**src/rtl/segmented_crc_check_if.sv**
```systemverilog
// Word stream and check-result bundle for segmented_crc_check.
// The master drives the received words; the slave (checker) returns the results.
interface segmented_crc_check_if #(
    parameter int N = 16
);
    logic         In_Valid;
    logic [N-1:0] In;
    logic         In_Last;
    logic         In_Ready;
    logic         Crc_Done;
    logic         Crc_Ok;
    logic [N-1:0] Crc_Calc;
    logic [7:0]   Err_Count;

    modport master (
        output In_Valid, In, In_Last,
        input  In_Ready, Crc_Done, Crc_Ok, Crc_Calc, Err_Count
    );

    modport slave (
        input  In_Valid, In, In_Last,
        output In_Ready, Crc_Done, Crc_Ok, Crc_Calc, Err_Count
    );
endinterface

```
**src/rtl/segmented_crc_check.sv**
```systemverilog
// Word-serial CRC-16 frame checker: folds payload words into the CRC, compares the trailing word.
// Optional failed-frame counter enabled by defining CRC_CHECK_ERRCNT_EN.
module segmented_crc_check #(
    parameter int            N    = 16,
    parameter logic [N-1:0]  POLY = 16'h1021,
    parameter logic [N-1:0]  INIT = 16'h0000
) (
    input  logic                 Clk,
    input  logic                 Rst,
    segmented_crc_check_if.slave bus
);

    typedef enum logic [1:0] {
        IDLE  = 2'd0,
        ACCUM = 2'd1,
        CHECK = 2'd2
    } state_t;

    state_t       state_r;
    logic [N-1:0] crc_r;
    logic [N-1:0] calc_r;
    logic         ok_r;
    logic         done_r;
    logic         ready_r;
    logic         accept_s;
    logic [N-1:0] crc_next_s;

    // One full word step: (CRC ^ word) * x^N mod POLY, MSB first.
    function automatic logic [N-1:0] crc_step(input logic [N-1:0] crc, input logic [N-1:0] word);
        logic [N-1:0] c;
        c = crc ^ word;
        for (int i = 0; i < N; i++) begin
            c = c[N-1] ? ((c << 1) ^ POLY) : (c << 1);
        end
        return c;
    endfunction

    assign accept_s   = bus.In_Valid & ready_r;
    assign crc_next_s = crc_step(crc_r, bus.In);

    // Frame FSM: accumulate payload, latch the comparison on the trailing word.
    always_ff @(posedge Clk or posedge Rst) begin
        if (Rst) begin
            state_r <= IDLE;
            crc_r   <= INIT;
            calc_r  <= {N{1'b0}};
            ok_r    <= 1'b0;
            done_r  <= 1'b0;
            ready_r <= 1'b0;
        end else begin
            done_r <= 1'b0;
            case (state_r)
                IDLE, ACCUM: begin
                    ready_r <= 1'b1;
                    if (accept_s) begin
                        if (bus.In_Last) begin
                            calc_r  <= crc_r;
                            ok_r    <= (bus.In == crc_r);
                            done_r  <= 1'b1;
                            ready_r <= 1'b0;
                            crc_r   <= INIT;
                            state_r <= CHECK;
                        end else begin
                            crc_r   <= crc_next_s;
                            state_r <= ACCUM;
                        end
                    end else begin
                        state_r <= state_r;
                    end
                end
                CHECK: begin
                    ready_r <= 1'b1;
                    crc_r   <= INIT;
                    state_r <= IDLE;
                end
                default: begin
                    ready_r <= 1'b1;
                    crc_r   <= INIT;
                    state_r <= IDLE;
                end
            endcase
        end
    end

    assign bus.In_Ready = ready_r;
    assign bus.Crc_Done = done_r;
    assign bus.Crc_Ok   = ok_r;
    assign bus.Crc_Calc = calc_r;

`ifdef CRC_CHECK_ERRCNT_EN
    logic [7:0] err_r;
    logic       fail_s;

    assign fail_s = accept_s & bus.In_Last & (bus.In != crc_r);

    // Saturating count of frames whose trailing word mismatched.
    always_ff @(posedge Clk or posedge Rst) begin
        if (Rst) begin
            err_r <= 8'h00;
        end else if (fail_s && (err_r != 8'hFF)) begin
            err_r <= err_r + 8'h01;
        end else begin
            err_r <= err_r;
        end
    end

    assign bus.Err_Count = err_r;
`else
    assign bus.Err_Count = 8'h00;
`endif

endmodule

```
**src/flat_wrapper.sv**
```systemverilog
// flat-port wrapper written by rule: the top's interface ports become plain ports
module segmented_crc_check_flat 
#(
    parameter int            N    = 16,
    parameter logic [N-1:0]  POLY = 16'h1021,
    parameter logic [N-1:0]  INIT = 16'h0000
)
  (Clk, Rst, bus_In_Valid, bus_In, bus_In_Last, bus_In_Ready, bus_Crc_Done, bus_Crc_Ok, bus_Crc_Calc, bus_Err_Count);
  segmented_crc_check_if #(.N(N)) bus_i ();
  input  logic Clk;
  input  logic Rst;
  input wire logic [$bits(bus_i.In_Valid)-1:0] bus_In_Valid;
  input wire logic [$bits(bus_i.In)-1:0] bus_In;
  input wire logic [$bits(bus_i.In_Last)-1:0] bus_In_Last;
  output wire logic [$bits(bus_i.In_Ready)-1:0] bus_In_Ready;
  output wire logic [$bits(bus_i.Crc_Done)-1:0] bus_Crc_Done;
  output wire logic [$bits(bus_i.Crc_Ok)-1:0] bus_Crc_Ok;
  output wire logic [$bits(bus_i.Crc_Calc)-1:0] bus_Crc_Calc;
  output wire logic [$bits(bus_i.Err_Count)-1:0] bus_Err_Count;
  assign bus_i.In_Valid = bus_In_Valid;
  assign bus_i.In = bus_In;
  assign bus_i.In_Last = bus_In_Last;
  assign bus_In_Ready = bus_i.In_Ready;
  assign bus_Crc_Done = bus_i.Crc_Done;
  assign bus_Crc_Ok = bus_i.Crc_Ok;
  assign bus_Crc_Calc = bus_i.Crc_Calc;
  assign bus_Err_Count = bus_i.Err_Count;
  segmented_crc_check #(.N(N), .POLY(POLY), .INIT(INIT)) u_core (.Clk(Clk), .Rst(Rst), .bus(bus_i));
endmodule
```
**config.mk**
```make
export PLATFORM = asap7
export DESIGN_NAME = segmented_crc_check_flat
export DESIGN_NICKNAME = d
export VERILOG_FILES = /design/src/rtl/segmented_crc_check_if.sv /design/src/rtl/segmented_crc_check.sv /design/src/flat_wrapper.sv
export SDC_FILE = /design/constraint.sdc
export NUM_CORES = 1
export LEC_CHECK = 0
export ABC_CLOCK_PERIOD_IN_PS = 1114
export BUFFER_PORTS_ARGS = -buffer_cell BUFx2_ASAP7_75t_R
export CAP_MARGIN = 5
export CORE_MARGIN = 3
export CORE_UTILIZATION = 40
export CORNER = WC
export CTS_BUF_LIST = BUFx8_ASAP7_75t_R
export DETAILED_ROUTE_END_ITERATION = 10
export MAX_ROUTING_LAYER = M5
export SKIP_LAST_GASP = 1
export SLEW_MARGIN = 20
export SYNTH_ARGS = -nofsm -noshare
export SYNTH_HDL_FRONTEND = slang
export SYNTH_SLANG_ARGS = --single-unit
```
**constraint.sdc**
```tcl
# times in ps, capacitances in fF
create_clock -name Clk -period 1114 [get_ports Clk]
set_clock_uncertainty 15 [all_clocks]
set_input_delay 55.7 -clock Clk [delete_from_list [all_inputs] [get_ports Clk]]
set_output_delay 55.7 -clock Clk [all_outputs]
set_load 5 [all_outputs]
```
### Word level (Yosys, flattened, before mapping)

Index checks and enable logic that the tools add are counted.
W data, S select, Z words.

| storage, ports and cells | value |
|---|---|
| register bits | 37 |
| bits in latches | 0 |
| RAM bits | 0 |
| memory bits (read-only) | 0 |
| bits of input ports | 20 |
| logic and storage cells | 58 |
| memories | 0 |

| operators by class | value |
|---|---|
| add/subtract/negate cells | 0 |
| multipliers | 0 |
| div/mod/pow operators | 0 |
| magnitude comparators | 0 |
| equal/unequal tests | 3 |
| shift operators | 0 |
| muxes and demuxes | 28 |
| bitwise gates (word level) | 18 |
| reductions and logical operators | 3 |

Operators with widths:

| operator | count |
|---|---|
| $mux W13 | 16 |
| $mux W16 | 3 |
| $not A3 Y3 | 16 |
| $eq A16 B16 Y1 | 1 |
| $xor A16 B16 Y16 | 1 |
| $mux W1 | 6 |
| $mux W2 | 3 |
| $reduce_and A3 Y1 | 1 |
| $eq A2 B1 Y1 const B | 1 |
| $logic_not A2 Y1 | 1 |
| $ne A2 B1 Y1 const B | 1 |
| $reduce_or A2 Y1 | 1 |
| $and A1 B1 Y1 | 1 |

### Longest topological paths before layout

Gate-level depths: netlist of the first run.

| logic depth | value |
|---|---|
| depth after elaboration | 36 |
| depth in mapped cells | 8 |
| mapped depth without buffers | 7 |

### Worst setup path before layout of the first run

Ideal clock, no wire load.

| timing | value |
|---|---|
| path kind | flip-flop to flip-flop |
| from | reg u_core.crc_r[14] |
| to | reg u_core.crc_r[14] |
| library setup time | 41.9 ps |
| data arrival time | 419.3 ps |
| slack | 637.7 ps |
| cell stages (with the launch flop) | 8 |
| buffers on the path | 0 |
| period minus slack after synthesis | 476.3 ps |
| cell sequence | DFFASRHQNx1 -> XNOR2x1 -> XOR2x2 -> XOR2x1 -> XNOR2x2 -> XNOR2x1 -> AOI21x1 -> OAI22x1 |

| on the way | value |
|---|---|
| cells in the longest elaborated chain, start to end | 19 |

Ends and longest elaborated chain:

| element | RTL line | text |
|---|---|---|
| start: declaration | segmented_crc_check.sv:20 | `logic [N-1:0] crc_r;` |
| start signal: assignment | segmented_crc_check.sv:64 | `crc_r <= crc_next_s;` |
| $xor A16 B16 Y16 (*) | segmented_crc_check.sv:31 | `c = crc ^ word;` |
| $mux W13 (*) | segmented_crc_check.sv:33 | `c = c[N-1] ? ((c << 1) ^ POLY) : (c << 1);` |
| $mux W13 (3 in series) | segmented_crc_check.sv:33 |  |
| $mux W13 (*) | segmented_crc_check.sv:33 |  |
| $not A3 Y3 (no source line) | n/a |  |
| $mux W13 (3 in series) | segmented_crc_check.sv:33 |  |
| $mux W13 (*) | segmented_crc_check.sv:33 |  |
| $mux W13 (3 in series) | segmented_crc_check.sv:33 |  |
| $not A3 Y3 (no source line) | n/a |  |
| $mux W13 (*) | segmented_crc_check.sv:33 |  |
| $mux W16 (*) | segmented_crc_check.sv:56 | `if (bus.In_Last) begin` |
| $mux W16 (*) | segmented_crc_check.sv:55 | `if (accept_s) begin` |
| $mux W16 (*) | segmented_crc_check.sv:52 | `case (state_r)` |

Mark *: on every way between the ends. The rest lies on a longest branch, timed or not. The select of a mux whose other input is x is not followed.
A chain may end at the register's enable or synchronous reset.

### Worst setup path in the final report of the first run

Ends and elaborated chain as after synthesis.

==> impl_metrics.tcl, run 1 <==
set metrics [dict create \
    status "finished clean" \
    fin_crit_sh_pct 44.4 \
    power_switching_mw 0.0745 \
    sw_frac_of_total_pct 38.1 \
    maxSlewViolCount 0 \
    drive_gt1_share_pct 39.6 \
    yosysMostFrequentCell "DFFASRHQNx1" \
    initial_core_util_pct 42.4 \
    clock_latency_ps 67 \
    rows 31 \
    grt_util_all_layers_pct 4.72 \
    num-nets-final 295 \
    crit_path_start_kind "flip-flop" \
    synthToLayoutAreaGrowth_pct 22.8 \
    drt_iter0_drc 51 \
    wirelength_um 646 \
    yosysTopAreaCell "DFFASRHQNx1" \
    die_x_um 14.8 \
    clock_tree.root_cell "BUFx8" \
    crit_path_end_kind "flip-flop" \
    cp_slowest_cell "DFFASRHQNx1" \
    worstHoldPathCells 2 \
    netlist_area_sq_um 31.3 \
    ys_types 22 \
    grt_max_degree 37 \
    power_frac_seq_pct 23.1 \
    hold_end "u_core.bus.In_Ready" \
    grt-ovfl-total 0 \
    period_minus_slack_ps 495 \
    final_cells 337 \
    final_hold_viol_count 0 \
    p_int_mw 0.121 \
    cp_max_fo 4 \
    ir_drop_uv 1570 \
    synthFlopType "DFFASRHQNx1" \
    critPathTopFamily "XOR/XNOR gates" \
    synth_cells 199 \
    worstPathRequired_ps 1132 \
    diodes 0 \
    synth.top_cells.by_area "DFFASRHQNx1, XNOR2x2, XOR2x2" \
    postSynthAreaPerCell_sq_um 0.157 \
    maxCapViolations 0 \
    crit_path_cell_trace "XNOR2x1, XOR2x2, XOR2x1, XNOR2x2, XNOR2x1, AOI21x1, OAI22x1" \
    wl_per_cell_um 1.92 \
    yosysSeqAreaShare_pct 43.7 \
    placed_area_sq_um 36.7 \
    p_clk_share_pct 13.5 \
    ys_ff_latch 36 \
    hold_slack_ps 2.41 \
    postSynth.asyncResetShare_pct 100 \
    fp.dieH_um 14.8 \
    first_pass_iters 4 \
    yosys.area.top_type_share_pct 43.7 \
    postCtsSetupBuffers 0 \
    drc 0 \
    r2r-start "u_core.crc_r[14]" \
    timing.rr.end "u_core.crc_r[14]" \
    r2r_setup_slack_ps 619 \
    rsz0062_at_grt "false" \
    r2r_cells 7 \
    critPathBufInv 0 \
    cts_tree "built" \
    synthTopCellsByCount "DFFASRHQNx1, INVx1, XNOR2x2" \
    total_power_mw 0.196 \
    dieArea_sq_um 220 \
    final_cell_area_sq_um 38.4 \
    pwr-share-comb_pct 63.4 \
    cpMostUsedCell "XNOR2x1" \
    cts_buffer_depth 2 \
    io_buffers 38 \
    min_path_type "in -> reg" \
    worst_pin_slew_ps 232 \
    first_global_vias 1787 \
    cts_buffers 5 \
    slowest_delay_ps 122 \
    ioPinCount 47 \
    clk_pin_slew_ps 21 \
    power.density_mw_per_mm2 5090 \
    grt_pass1_wl_um 1020 \
    power.leakage_nw 331 \
    worstHoldStart "bus_In_Last" \
    htreeDepth 2 \
    vias 1894 \
    critical_path_arrival_ps 513 \
    crit_type "reg -> reg" \
    setup_viol 0 \
    gp_congestion 0.556 \
    fin_setup_tns_ps 0 \
    viasPerCell 5.62 \
    final_antenna_net_count 0 \
    clock-sinks 36 \
    relSlewSlack_pct 27.5 \
    fmax_mhz 2020 \
    placed_cells 327 \
    ys_warn_count 1 \
    hpwl_um 514 \
    core-area_sq_um 73.7 \
]
==> layout by cell type (no fill, tap or decap), types with 2 or more instances in the layout <==
cell type / count
NOR2x1: 3
TIELOx1: 8
OAI21x1: 2
XNOR2x2: 24
NAND2x1: 18
XOR2x2: 16
BUFx2: 40
BUFx10: 2
AND4x1: 3
OR3x1: 2
TIEHIx1: 36
AO21x1: 3
BUFx8: 7
AND3x1: 2
XNOR2x1: 8
INVx1: 27
OA21x2: 17
INVx2: 2
AOI21x1: 2
OAI22x1: 13
DFFASRHQNx1: 36
==> power by group through the flow <==
stage	Sequential [mW]	Combinational [mW]	Clock, mW
detailed placement	0.0459	0.124	0
CTS	0.0453	0.125	0.0268
global placement	0.0457	0.124	0
finish	0.0452	0.124	0.0264
floorplan	0.0450	0.110	0
global route	0.0458	0.130	0.0278
==> logic make-up after synthesis <==
kind of cell | synth area share [%]
other | 0.280
buffers and inverters | 7.56
xor gates and xnor gates | 25.6
AOI/OAI and AO/OA | 14.4
DFF | 43.7
and+or+nand+nor | 8.58
==> metal layers <==
metal | part of all wire [%] | vias to the layer above | track usage, % | wire length, um
M7 | 0 | - | - | 0
M4 | 11 | 31 | 2.32 | 70
M3 | 46 | 90 | 6.60 | 296
M1 | - | 707 | - | -
M2 | 37 | 1066 | 7.35 | 237
M6 | 0 | 0 | - | 0
M5 | 6.3 | 0 | 1.61 | 41
==> metrics by stage <==
stage	utilization [%]	setup slack [ps]
after floorplan	-	638
after global placement	49.8	625
after detailed placement	49.8	619
after CTS	51.5	621
after global routing	52.1	603
final	52.1	619
==> registers in the layout, indices dropped and copies added (netlist names) <==
name,cells
u_core.crc_r,16
u_core.bus.In_Ready,1
u_core.bus.Crc_Calc,16
u_core.bus.Crc_Ok,1
u_core.bus.Crc_Done,1
u_core.state_r,1
==> cell type report <==
class                   instances  area (sq um)
multi-input cells             117          15.2
fillers                       408          35.3
tie cells                      44          1.92
flip-flops and latches         36          13.6
well taps                      62          1.81
repair buffers                 42          3.32
inverters                      29          1.30
clock buffers                   7          1.22
==> worst max-delay path by stage <==
| stage | cells after the start | start | slack [ps] | end |
|---|---|---|---|---|
| detailed placement | 7 | u_core.crc_r[14] | 619 | u_core.crc_r[14] |
| CTS | 7 | u_core.crc_r[14] | 621 | u_core.crc_r[14] |
| global placement | 7 | u_core.crc_r[14] | 625 | u_core.crc_r[14] |
| finish | 7 | u_core.crc_r[14] | 619 | u_core.crc_r[14] |
| global route | 7 | u_core.crc_r[14] | 603 | u_core.crc_r[14] |
| floorplan | 7 | u_core.crc_r[14] | 638 | u_core.crc_r[14] |
==> what timing repair did <==
action / CTS / global route
hold buffers: 0 / 1
gates resized for setup: 0 / 0
endpoints found under the hold margin: 0 / 6
Power figures use the tool's default switching activity.
==> run 2: changes to the inputs <==
--- a/config.mk
+++ b/config.mk
@@ -5,7 +5,7 @@
 export SDC_FILE = /design/constraint.sdc
 export NUM_CORES = 1
 export LEC_CHECK = 0
-export ABC_CLOCK_PERIOD_IN_PS = 1114
+export ABC_CLOCK_PERIOD_IN_PS = 495
 export BUFFER_PORTS_ARGS = -buffer_cell BUFx2_ASAP7_75t_R
 export CAP_MARGIN = 5
 export CORE_MARGIN = 3
==> constraint.sdc (replaced) <==
# times in ps, capacitances in fF
create_clock -name Clk -period 495 [get_ports Clk]
set_clock_uncertainty 15 [all_clocks]
set_input_delay 24.75 -clock Clk [delete_from_list [all_inputs] [get_ports Clk]]
set_output_delay 24.75 -clock Clk [all_outputs]
set_load 5 [all_outputs]
==> run 2 against run 1 <==
Effect of this change: global-route usage up 0.070 points; die area unchanged; non-clock buffer count up 13; clock-buffer cell count down 1; register-to-register slack worse by 590 ps; sequential share of layout area down 0.80 points; critical path depth unchanged; clock power up 110%; core utilization up 1.2 points; total power up 130%; sequential cell count unchanged; critical path type unchanged.
==> impl_metrics.tcl, run 2 (synthesis gave the netlist of run 1 again) <==
set metrics [dict create \
    status "finished clean" \
    fin_crit_sh_pct 93.9 \
    core-area_sq_um 73.7 \
    maxSlewViolCount 0 \
    power.density_mw_per_mm2 11200 \
    clock_tree.root_cell "BUFx8" \
    dieArea_sq_um 220 \
    postCtsSetupBuffers 0 \
    num-nets-final 308 \
    viasPerCell 5.61 \
    r2r-start "u_core.crc_r[14]" \
    ioPinCount 47 \
    drc 0 \
    pwr-share-comb_pct 64.9 \
    total_power_mw 0.441 \
    fp.dieH_um 14.8 \
    cp_max_fo 3 \
    maxCapViolations 0 \
    cts_buffer_depth 2 \
    drive_gt1_share_pct 42.6 \
    final_hold_viol_count 0 \
    fin_setup_tns_ps 0 \
    ctsResizeCount 0 \
    drt_iter0_drc 47 \
    power.leakage_nw 344 \
    grt_pass1_wl_um 1040 \
    ir_drop_uv 3370 \
    htreeDepth 2 \
    grt_util_all_layers_pct 4.79 \
    rsz0062_at_grt "false" \
    m3_length_um 318 \
    wirelength_um 665 \
    r2r_cells 7 \
    power_frac_seq_pct 22.4 \
    wl_m2_um 252 \
    diodes 0 \
    cp-startpoint "u_core.crc_r[14]" \
    io_buffers 38 \
    clk_pin_slew_ps 22 \
    crit_path_start_kind "flip-flop" \
    cts_tree "built" \
    fmax_mhz 2150 \
    sw_frac_of_total_pct 38.5 \
    power_switching_mw 0.170 \
    initial_core_util_pct 42.4 \
    timing.rr.end "u_core.crc_r[14]" \
    gp_congestion 0.543 \
    r2r_setup_slack_ps 30 \
    fillers 412 \
    first_pass_iters 2 \
    hpwl_um 535 \
    die_x_um 14.8 \
    final_cell_mix "BUFx2, DFFASRHQNx1, TIEHIx1, INVx1, XNOR2x2" \
    crit_type "reg -> reg" \
    final_cell_area_sq_um 39.3 \
    wl_per_cell_um 1.89 \
    crit_path_end_kind "flip-flop" \
    final_antenna_net_count 0 \
    final_common_cell "BUFx2" \
    worstPathRequired_ps 518 \
    grt_max_degree 37 \
    relSlewSlack_pct 61.4 \
    worst_pin_slew_ps 123 \
    placed_area_sq_um 37.4 \
    clock-sinks 36 \
    p_int_mw 0.271 \
    hold_buffers 2 \
    clock_latency_ps 67 \
    cts_buffers 5 \
    critical_path_arrival_ps 488 \
    min_path_type "in -> async" \
    wl_m4_um 64 \
    rows 31 \
    period_minus_slack_ps 465 \
    crit_end "u_core.crc_r[14]" \
    synthToLayoutAreaGrowth_pct 25.7 \
    vias 1970 \
    setup_viol 0 \
    p_clk_share_pct 12.7 \
    first_global_vias 1847 \
    grt-ovfl-total 0 \
]
run 2: cell types whose count changed in the layout (fill, tap and decap cells not counted):
cell / delta
BUFx2: +13
BUFx8: -1
INVx2: +2
run 2: metal layers:
layer | vias to the layer above | track usage [%] | part of all wire (%)
M7 | - | - | 0
M6 | 0 | - | 0
M5 | 0 | 1.24 | 4.5
M4 | 32 | 2.25 | 9.6
M3 | 78 | 7.14 | 48
M2 | 1125 | 7.39 | 38
M1 | 735 | - | -
run 2: layout make-up:
type / count / area (sq um) / share of cell area (%)
timing repair buffer: 55 / 4.27 / 10.9
clock inverter: 2 / 0.117 / 0.297
multi-input combinational: 117 / 15.2 / 38.6
clock buffer: 6 / 1.05 / 2.67
sequential: 36 / 13.6 / 34.7
inverter: 29 / 1.30 / 3.30
tap: 62 / 1.81 / 4.60
tie: 44 / 1.92 / 4.90
run 2: power groups by stage:
stage / logic, mW / clock network (mW) / registers, mW
final: 0.286 / 0.0561 / 0.0987
after global routing: 0.299 / 0.0593 / 0.100
after CTS: 0.288 / 0.0573 / 0.0990
after detailed placement: 0.286 / 0 / 0.100
after global placement: 0.286 / 0 / 0.100
after floorplan: 0.248 / 0 / 0.101
run 2: worst min path at each step:
stage / start / end / slack, ps / depth (start not counted)
CTS: Rst / u_core.bus.Crc_Calc[0] / 9 / 2
global placement: bus_In_Last / u_core.bus.In_Ready / 46 / 2
global route: Rst / u_core.bus.Crc_Calc[0] / 9 / 4
detailed placement: bus_In_Last / u_core.bus.In_Ready / 46 / 2
floorplan: bus_In_Last / u_core.bus.In_Ready / 9 / 1
finish: Rst / u_core.bus.Crc_Calc[0] / 8 / 4
run 2: per-stage QoR:
| stage | utilization, % | hold slack, ps | instances | setup WS, ps |
|---|---|---|---|---|
| 2_1_floorplan | - | 8.52 | 241 | 18.7 |
| 3_3_place_gp | 50.8 | 46.4 | 337 | 31.6 |
| 3_5_place_dp | 50.8 | 46.2 | 337 | 28.4 |
| 4_1_cts | 52.6 | 8.80 | 347 | 30.3 |
| 5_1_grt | 53.3 | 8.54 | 351 | 12.1 |
| 6_report | 53.3 | 8.22 | 351 | 30.1 |
run 2: worst max-delay path: stages (launching register included):
cell,delay [ps]
DFFASRHQNx1,102
XNOR2x1,50
XOR2x2,68
XOR2x1,51
XNOR2x2,73
XNOR2x1,31
AOI21x1,20
OAI22x1,24
==> run 3: changes to the inputs <==
--- a/config.mk
+++ b/config.mk
@@ -11,7 +11,6 @@
 export CORE_MARGIN = 3
 export CORE_UTILIZATION = 40
 export CORNER = WC
-export CTS_BUF_LIST = BUFx8_ASAP7_75t_R
 export DETAILED_ROUTE_END_ITERATION = 10
 export MAX_ROUTING_LAYER = M5
 export SKIP_LAST_GASP = 1
==> run 3 against run 2 <==
Effect of this change: via count shrank 0.56%; sequential cell count unchanged; first-iteration DRC count is 47% lower; largest power group unchanged; core utilization unchanged; non-clock buffer count increased by 3; critical endpoint is now u_core.crc_r[9]; sequential power shrank 0.7%; register-to-register slack lost 5 ps; wire length rose by 0.75%; total power shrank 1.7%; highest routed layer unchanged; largest cell class unchanged.
==> impl_metrics.tcl, run 3 (synthesis gave the netlist of run 1 again) <==
set metrics [dict create \
    grt-ovfl-total 0 \
    critical_path_arrival_ps 499 \
    rows 31 \
    place_worst_setup_slack_ps 28.4 \
    multi_input_area_sq_um 15.2 \
    final_antenna_net_count 0 \
    r2r_setup_slack_ps 25 \
    num-nets-final 311 \
    final_common_cell "BUFx2" \
    gp_congestion 0.543 \
    placed_cells 337 \
    fmax_mhz 2130 \
    rsz0062_at_grt "false" \
    fin_setup_tns_ps 0 \
    drive_gt1_share_pct 43.2 \
    fp.dieH_um 14.8 \
    io_buffers 38 \
    synthToLayoutAreaGrowth_pct 25.7 \
    hpwl_um 535 \
    power.density_mw_per_mm2 11000 \
    fin_ws_ps 25.3 \
    cp-startpoint "u_core.crc_r[12]" \
    worst_pin_slew_ps 123 \
    min_path_type "in -> reg" \
    ir_drop_uv 3150 \
    clock_tree.root_cell "BUFx2" \
    hold_end "u_core.crc_r[14]" \
    final_hold_viol_count 0 \
    maxCapViolations 0 \
    r2r-start "u_core.crc_r[12]" \
    setup_viol 0 \
    clock-sinks 36 \
    first_global_vias 1851 \
    wl_per_cell_um 1.89 \
    viasPerCell 5.53 \
    final_cell_area_sq_um 39.3 \
    diodes 0 \
    first_pass_iters 2 \
    final_cells 354 \
    grt_pass1_wl_um 1050 \
    vias 1959 \
    timing.rr.end "u_core.crc_r[9]" \
    wirelength_um 670 \
    final_cell_mix "BUFx2, DFFASRHQNx1, TIEHIx1, INVx1, XNOR2x2" \
    crit_path_start_kind "flip-flop" \
    worstHoldPathCells 4 \
    period_minus_slack_ps 470 \
    die_x_um 14.8 \
    clock_latency_ps 79 \
    relSlewSlack_pct 61.5 \
    htreeDepth 2 \
    hold_slack_ps 8.82 \
    clk_pin_slew_ps 54 \
    ioPinCount 47 \
    power.leakage_nw 343 \
    fin_crit_sh_pct 94.9 \
    worstHoldStart "bus_In[14]" \
    cts_buffers 5 \
    grt_max_degree 37 \
    r2r_cells 6 \
    cts_tree "built" \
    dieArea_sq_um 220 \
    postCtsSetupBuffers 0 \
    ctsResizeCount 0 \
    placed_area_sq_um 37.4 \
    maxSlewViolCount 0 \
    final-seq-area_sq_um 13.6 \
    status "finished clean" \
    cts_buffer_depth 2 \
    crit_type "reg -> reg" \
    cp_max_fo 4 \
    drt_iter0_drc 25 \
    worstPathRequired_ps 525 \
    grt_util_all_layers_pct 4.80 \
    drc 0 \
    crit_path_end_kind "flip-flop" \
    core-area_sq_um 73.7 \
    fillers 416 \
    initial_core_util_pct 42.4 \
]
-- run 3: cell count changes in the layout (fill, tap and decap cells not counted) --
cell,before,now
INVx2,4,2
BUFx10,2,4
BUFx8,6,1
BUFx2,53,61
-- run 3: cell type report --
cell class                 count  area share, %
tie                           44           4.90
timing repair buffer          58           11.4
multi-input combinational    117           38.6
inverter                      29           3.30
sequential                    36           34.7
tap                           62           4.60
clock buffer                   8           2.41
-- run 3: power breakdown --
group	internal (mW)	switching, mW	leakage [nW]
Combinational	0.152	0.134	245
Clock	0.0266	0.0225	16.5
Sequential	0.0853	0.0127	81.2
-- run 3: worst max-delay path, cell delays in order, from the launching register on --
cell and delay [ps]:
DFFASRHQNx1 103, XNOR2x2 75, XNOR2x1 47, XOR2x2 65
XNOR2x2 62, XNOR2x2 45, OAI22x1 22
-- run 3: layer usage --
metal	GRT usage [%]	vias up	wire, um
M4	2.27	31	64
M3	7.13	78	323
M1	-	740	-
M6	-	0	0
M5	1.14	0	29
M2	7.51	1110	252
M7	-	-	0
-- run 3: timing repair --
action,CTS,global route
hold buffers,5,2
endpoints found under the setup margin,0,0
endpoints found under the hold margin,45,8
-- run 3: worst max-delay path by stage --
stage	to	slack, ps	cells after the start
global route	u_core.crc_r[14]	9	7
global placement	u_core.crc_r[5]	32	6
detailed placement	u_core.crc_r[5]	28	6
floorplan	u_core.crc_r[14]	19	7
finish	u_core.crc_r[9]	25	6
CTS	u_core.crc_r[9]	24	6
-- run 3: metrics by stage --
stage	power, mW	util (%)
5_1_grt	0.451	53.3
4_1_cts	0.437	52.6
2_1_floorplan	0.349	-
3_3_place_gp	0.386	50.8
6_report	0.433	53.3
3_5_place_dp	0.386	50.8
